**src/rtl/logic_gate_unit.sv**
```systemverilog
`default_nettype none
// ============================================================================
// Module   : logic_gate_unit
// Purpose  : Bitwise gate unit behind a single-entry valid/ready register,
//            with a saturating transfer counter and a sticky illegal-op flag.
// Revision : 1.0
// ============================================================================
module logic_gate_unit #(
  parameter int WIDTH = 8,
  parameter int CNT_W = 16
) (
  input  logic             clk,
  input  logic             rst_n,
  input  logic             in_valid,
  output logic             in_ready,
  input  logic [2:0]       op,
  input  logic [WIDTH-1:0] a,
  input  logic [WIDTH-1:0] b,
  output logic             out_valid,
  input  logic             out_ready,
  output logic [WIDTH-1:0] y,
  output logic [2:0]       y_op,
  output logic             y_err,
  output logic             err_sticky,
  output logic [CNT_W-1:0] count,
  input  logic             clr_stats
);

  localparam logic [2:0] c_op_not     = 3'b000;
  localparam logic [2:0] c_op_and     = 3'b001;
  localparam logic [2:0] c_op_or      = 3'b010;
  localparam logic [2:0] c_op_nand    = 3'b011;
  localparam logic [2:0] c_op_nor     = 3'b100;
  localparam logic [2:0] c_op_xor     = 3'b101;
  localparam logic [2:0] c_op_xnor    = 3'b110;
  localparam logic [2:0] c_op_illegal = 3'b111;

  localparam logic [CNT_W-1:0] c_cnt_max = '1;

  logic             r_out_valid;
  logic [WIDTH-1:0] r_y;
  logic [2:0]       r_y_op;
  logic             r_y_err;
  logic             r_err_sticky;
  logic [CNT_W-1:0] r_count;

  logic             w_in_fire;
  logic             w_out_fire;
  logic             w_illegal;
  logic [WIDTH-1:0] w_result;

  // The register may refill on the same edge it drains.
  assign in_ready   = !r_out_valid || out_ready;
  assign w_in_fire  = in_valid && in_ready;
  assign w_out_fire = r_out_valid && out_ready;
  assign w_illegal  = (op == c_op_illegal);

  always_comb begin
    w_result = '0;
    case (op)
      c_op_not:  w_result = ~a;
      c_op_and:  w_result = a & b;
      c_op_or:   w_result = a | b;
      c_op_nand: w_result = ~(a & b);
      c_op_nor:  w_result = ~(a | b);
      c_op_xor:  w_result = a ^ b;
      c_op_xnor: w_result = ~(a ^ b);
      default:   w_result = '0;
    endcase
  end

  always_ff @(posedge clk or negedge rst_n) begin
    if (!rst_n) begin
      r_out_valid  <= 1'b0;
      r_y          <= '0;
      r_y_op       <= 3'b000;
      r_y_err      <= 1'b0;
      r_err_sticky <= 1'b0;
      r_count      <= '0;
    end else begin
      if (w_in_fire) begin
        r_out_valid <= 1'b1;
        r_y         <= w_result;
        r_y_op      <= op;
        r_y_err     <= w_illegal;
      end else if (w_out_fire) begin
        r_out_valid <= 1'b0;
      end

      // Clearing wins over a same-edge increment or sticky set.
      if (clr_stats) begin
        r_count      <= '0;
        r_err_sticky <= 1'b0;
      end else begin
        if (w_out_fire && (r_count != c_cnt_max)) begin
          r_count <= r_count + CNT_W'(1);
        end
        if (w_in_fire && w_illegal) begin
          r_err_sticky <= 1'b1;
        end
      end
    end
  end

  assign out_valid  = r_out_valid;
  assign y          = r_y;
  assign y_op       = r_y_op;
  assign y_err      = r_y_err;
  assign err_sticky = r_err_sticky;
  assign count      = r_count;

endmodule
`default_nettype wire

```
**config.mk**
```make
export PLATFORM = ihp-sg13g2
export DESIGN_NAME = logic_gate_unit
export DESIGN_NICKNAME = d
export VERILOG_FILES = /design/src/rtl/logic_gate_unit.sv
export SDC_FILE = /design/constraint.sdc
export NUM_CORES = 1
export LEC_CHECK = 0
export BUFFER_PORTS_ARGS = -buffer_cell sg13g2_buf_2
export CAP_MARGIN = 20
export CORE_ASPECT_RATIO = 1.75
export CORE_MARGIN = 20
export CORE_UTILIZATION = 35
export CTS_CLUSTER_SIZE = 5
export DETAILED_ROUTE_END_ITERATION = 16
export GPL_ROUTABILITY_DRIVEN = 0
export GPL_TIMING_DRIVEN = 0
export PLACE_DENSITY = 0.58
export SYNTH_ARGS = -nofsm -noshare
export SYNTH_HDL_FRONTEND = slang
export SYNTH_SLANG_ARGS = --single-unit
```
**constraint.sdc**
```tcl
create_clock -name clk -period 1.3 [get_ports clk]
set_input_delay 0.325 -clock clk [delete_from_list [all_inputs] [get_ports clk]]
set_output_delay 0.325 -clock clk [all_outputs]
set_load 0.05 [all_outputs]
```
== Word level (Yosys, flattened, before mapping) ==
Index checks and enable logic that the tools add are counted.
Widths: inputs -> output; s select.

* Bits in writable memories: 0
* Memories: 0
* Latch bits: 0
* Register bits after elaboration: 30
* Output and inout bits: 31
* Memory bits (read-only): 0
* Logic and storage cells: 39
* Input port bits: 24

* Shifts and indexed selects: 0
* Reduce and logical (&&, ||, !) cells: 10
* Equal/unequal tests: 8
* $lt $le $gt $ge: 0
* Multiplexer cells: 7
* Add/sub/neg operators: 1
* Multiply operators: 0
* Div/mod/pow operators: 0
* Bitwise gates (word level): 7

{| class="wikitable"
|+ Operator list
! kind !! number
|-
| $pmux 8 s7 || 1
|-
| $mux 16 || 2
|-
| $not 8->8 || 4
|-
| $add 16x1->16 const B || 1
|-
| $ne 16x16->1 const B || 1
|-
| $eq 3x3->1 const B || 4
|-
| $and 8x8->8 || 1
|-
| $or 8x8->8 || 1
|-
| $xor 8x8->8 || 1
|-
| $eq 3x2->1 const B || 2
|-
| $reduce_bool 2->1 || 3
|-
| $logic_and 1x1->1 || 4
|-
| $mux 1 || 4
|-
| $eq 3x1->1 const B || 1
|-
| $logic_not 3->1 || 1
|-
| $logic_not 1->1 || 1
|-
| $logic_or 1x1->1 || 1
|}

== Logic depth before layout (Yosys ltp) ==
* Depth after elaboration: 6
* Depth in mapped cells: 6
* Mapped depth without buffers: 4

== Worst setup path after synthesis ==
No wires, ideal clock.

* Path kind: flip-flop to flip-flop
* From: register r_out_valid, in the netlist out_valid
* To: register r_y_op[2], in the netlist y_op[2]
* Cell stages (with the launch flop): 6
* Data required time: 1.170 ns
* Path buffers: 1
* Clock period less this slack: 1.424 ns
* Setup time: 0.130 ns
* Arrival time: 1.294 ns
* Slack: -0.124 ns
* Path through: dfrbpq_1 > nand2b_1 > nand2_1 > buf_1 > nand2_1 > o21ai_1

* Word-level cells in the longest chain between the ends: 3

{| class="wikitable"
|+ Ends and longest elaborated chain
! item !! RTL line !! RTL
|-
| start, declared || 40 || <nowiki>logic r_out_valid;</nowiki>
|-
| start signal, assigned || 74 || <nowiki>r_out_valid <= 1'b0;</nowiki>
|-
| start signal, assigned || 82 || <nowiki>r_out_valid <= 1'b1;</nowiki>
|-
| start signal, assigned || 87 || <nowiki>r_out_valid <= 1'b0;</nowiki>
|-
| $logic_not 1->1 || 53 || <nowiki>assign in_ready = !r_out_valid || out_ready;</nowiki>
|-
| $logic_or 1x1->1 || 53 ||
|-
| net in_ready || 15 || <nowiki>output logic in_ready,</nowiki>
|-
| $logic_and 1x1->1 || 54 || <nowiki>assign w_in_fire = in_valid && in_ready;</nowiki>
|-
| end signal, assigned || 84 || <nowiki>r_y_op <= op;</nowiki>
|-
| end, declared || 42 || <nowiki>logic [2:0] r_y_op;</nowiki>
|}

The timed path passes the listed nets, and every way through them passes these cells.
A chain may end at the register's enable or synchronous reset.

== Worst setup path after layout ==
* From: input port op[1]
* To: register r_y[2], in the netlist y[2]

* Word-level cells in the longest chain between the ends: 2
* Elaborated cells on any way between the ends: 8
* Classes of those cells: eq/ne: 6; mux: 1; reduce/logical: 1

{| class="wikitable"
|+ Ends and longest elaborated chain
! item !! RTL line !! RTL
|-
| start, declared || 16 || <nowiki>input logic [2:0] op,</nowiki>
|-
| $eq 3x3->1 (tied with other cells) || 60 || <nowiki>case (op)</nowiki>
|-
| $pmux 8 s7 * || 60 ||
|-
| end signal, assigned || 83 || <nowiki>r_y <= w_result;</nowiki>
|-
| end, declared || 41 || <nowiki>logic [WIDTH-1:0] r_y;</nowiki>
|}

Mark *: on every way between the ends. The rest lies on a longest branch, timed or not.

==> results.cfg <==
[critical_path]
path_max_fanout = 8
criticalPathCategory = in -> reg
arrival_ps = 1300
r2r-end = count[9]$_DFFE_PN0P_
worstSetupEndpoint = y[2]$_DFFE_PN0P_
r2r_cells = 5
worstSetupEndpointType = register
start_kind = input pin
reg2reg_slack_ps = 100
reg2reg_from = count[1]$_DFFE_PN0P_
cp.required_ps = 1390
crit_start = op[1]

[clocking]
clk-insertion-delay-late_ps = 220
cts_sinks = 30
postCtsHoldBufs = 0
numCtsBuffers = 9
cts-root-buf = buf_4
clock_path_buffers = 2
cts_tree = done
clkTransAtPathRegs_ps = 40
htreeDepth = 3

[floorplan]
io_pins = 55
die_x_um = 115
placementRows = 33
core_um2 = 9220
start_util_pct = 36.9
die_area_um2 = 19500
die_y_um = 170
nWellTaps = 0

[synthesis]
synth.cell_area_um2 = 3400
ys.flop_type = dfrbpq_1
synth_warnings = 1
ys_ff_latch = 30
syn_area_per_cell_um2 = 14.7
synth_cells = 231
synth-seq-area-share_pct = 43.2
syn_nets = 255
yosys.cell_types.count = 28

[pwr]
p_leak_nw = 319
cellPowerDensity_nw_per_um2 = 528
power_w = 0.00225
vdd_ir_drop_max_uv = 4460

[final_layout]
synthToLayoutAreaGrowth_pct = 25.3
fillers = 612
final_nets = 337
layout-drive-gt1-share_pct = 25.8
diodes = 0
layout.cells.non_filler = 318

[sta]
post-route-period-util_pct = 93.1
drv_fanout = 0
hold_viol_final = 0
timing.setup.tns_ps = 0
slew_headroom_pct = 86.2
fmaxAchievable_mhz = 826
setup_viol = 0
hold-worst-slack_ps = 284
fin_skew_ps = 9.08
fin_crit_ps = 1210
rsz0062_at_grt = false
tightest_slew_ps = 346
finalMaxSlewViolations = 0

[route]
drc_errors = 0
totalWireLength_um = 8510
vias = 1940
viasPerCell = 6.10
ant_nets = 0
drtIter0Drc = 117
drt_pass1_iterations = 4
wl_per_cell_um = 26.7

[hold_path]
hold_class = in -> reg

[placement]
place.port_buffers = 52
dpl.cell_count = 298
dp_hpwl_um = 6760

[grt]
overflow = 0
antenna_found_initial = 0
grt_pass1_vias = 1904
grt_pass1_wl_um = 13000
grt_max_degree = 9
track_usage_pct = 6.32

[run_status]
status = completed

[run]
drv_cap = 0
[timing repair]
action | in CTS | in global routing
hold endpoints to repair | 0 | 0
setup buffers | 1 | 3
pin swaps | 1 | 3
setup endpoints to repair | 17 | 16
gates resized for setup | 5 | 5
[worst min-delay path by stage]
stage / start / to / slack (ps) / cells after the start
floorplan: y_op[1]$_DFFE_PN0P_ / y_op[1]$_DFFE_PN0P_ / 410 / 2
global placement: y_op[2]$_DFFE_PN0P_ / y_op[2]$_DFFE_PN0P_ / 270 / 2
detailed placement: y_op[2]$_DFFE_PN0P_ / y_op[2]$_DFFE_PN0P_ / 280 / 2
CTS: in_valid / out_valid$_DFFE_PN0P_ / 270 / 2
global route: in_valid / out_valid$_DFFE_PN0P_ / 270 / 2
finish: in_valid / out_valid$_DFFE_PN0P_ / 280 / 2
[cell type report]
type / instances / area, um2 / share of cell area (%)
flip-flops and latches: 30 / 1470 / 34.5
inverters: 15 / 83.5 / 1.96
multi-input cells: 175 / 1790 / 42.0
plain buffers: 11 / 83.5 / 1.96
clock buffers: 14 / 167 / 3.92
clock inverters: 2 / 10.9 / 0.255
repair buffers: 71 / 657 / 15.4
[state kept, by name (all words and copies together), names as in the netlist]
register    cells
count          16
err_sticky      1
out_valid       1
y               8
y_err           1
y_op            3
[logic make-up (layout without fill, tap and decap cells)]
family	count (synthesis)	in the layout	synth area share [%]
AO/OA/AOI/OAI	72	72	20.4
buffers and inverters	26	113	4.85
AND/OR/NAND/NOR	90	90	25.4
flip-flops	30	30	43.2
multiplexers	6	6	3.20
XOR/XNOR	7	7	2.99
[synth_stat cells, types with 6 or more instances]
cell / instances / area (um2)
a21oi_1: 34 / 308
buf_1: 9 / 65.3
dfrbpq_1: 30 / 1470
mux2_1: 6 / 109
o21ai_1: 21 / 191
nor2b_1: 6 / 54.4
nor2_1: 21 / 152
nand4_1: 11 / 120
nand2b_1: 10 / 90.7
nand3_1: 12 / 109
a22oi_1: 14 / 152
xor2_1: 7 / 102
inv_1: 15 / 81.6
nand2_1: 6 / 43.5
[per-stage QoR]
stage	instance area [um2]	utilization, %	setup WS, ps
CTS	4200	45.6	0.126
global placement	3880	42.1	-82.2
floorplan	3410	-	41.9
detailed placement	3990	43.3	-373
global route	4260	46.2	16.8
finish	4260	46.2	89.5
[routing by layer]
layer | routed length [um] | share of wire, % | track usage [%]
Metal3 | 3400 | 40 | 8.80
Metal4 | 381 | 4.5 | 0.291
Metal2 | 4720 | 56 | 17.1
Metal5 | 0 | 0 | 0
[power by group]
part | internal (W) | switching [W]
logic | 0.000125 | 0.000253
registers | 0.00131 | 0.0000217
clock network | 0.000301 | 0.000239
[critical path, stage by stage]
cell and delay, ps:
buf_2 60, buf_2 90, buf_2 140, inv_2 90, buf_1 100, buf_1 170, o21ai_1 80, nand4_1 130
a22oi_1 100
[layout by cell type, fill, tap and decap left out, types with 2 or more instances in the layout]
master and instances:
a21oi_1 34, a221oi_1 2, a22oi_1 14, and2_1 4, and3_1 2, and4_1 3, buf_1 24, buf_2 59
buf_4 12, dfrbpq_1 29, inv_1 16, mux2_1 6, nand2_1 5, nand2_2 2, nand2b_1 10, nand3_1 12
nand4_1 11, nor2_1 21, nor2b_1 6, nor3_1 3, nor4_1 2, nor4_2 3, o21ai_1 21, or3_2 2
xor2_1 7
No activity file was read; power rests on OpenSTA's default activity.
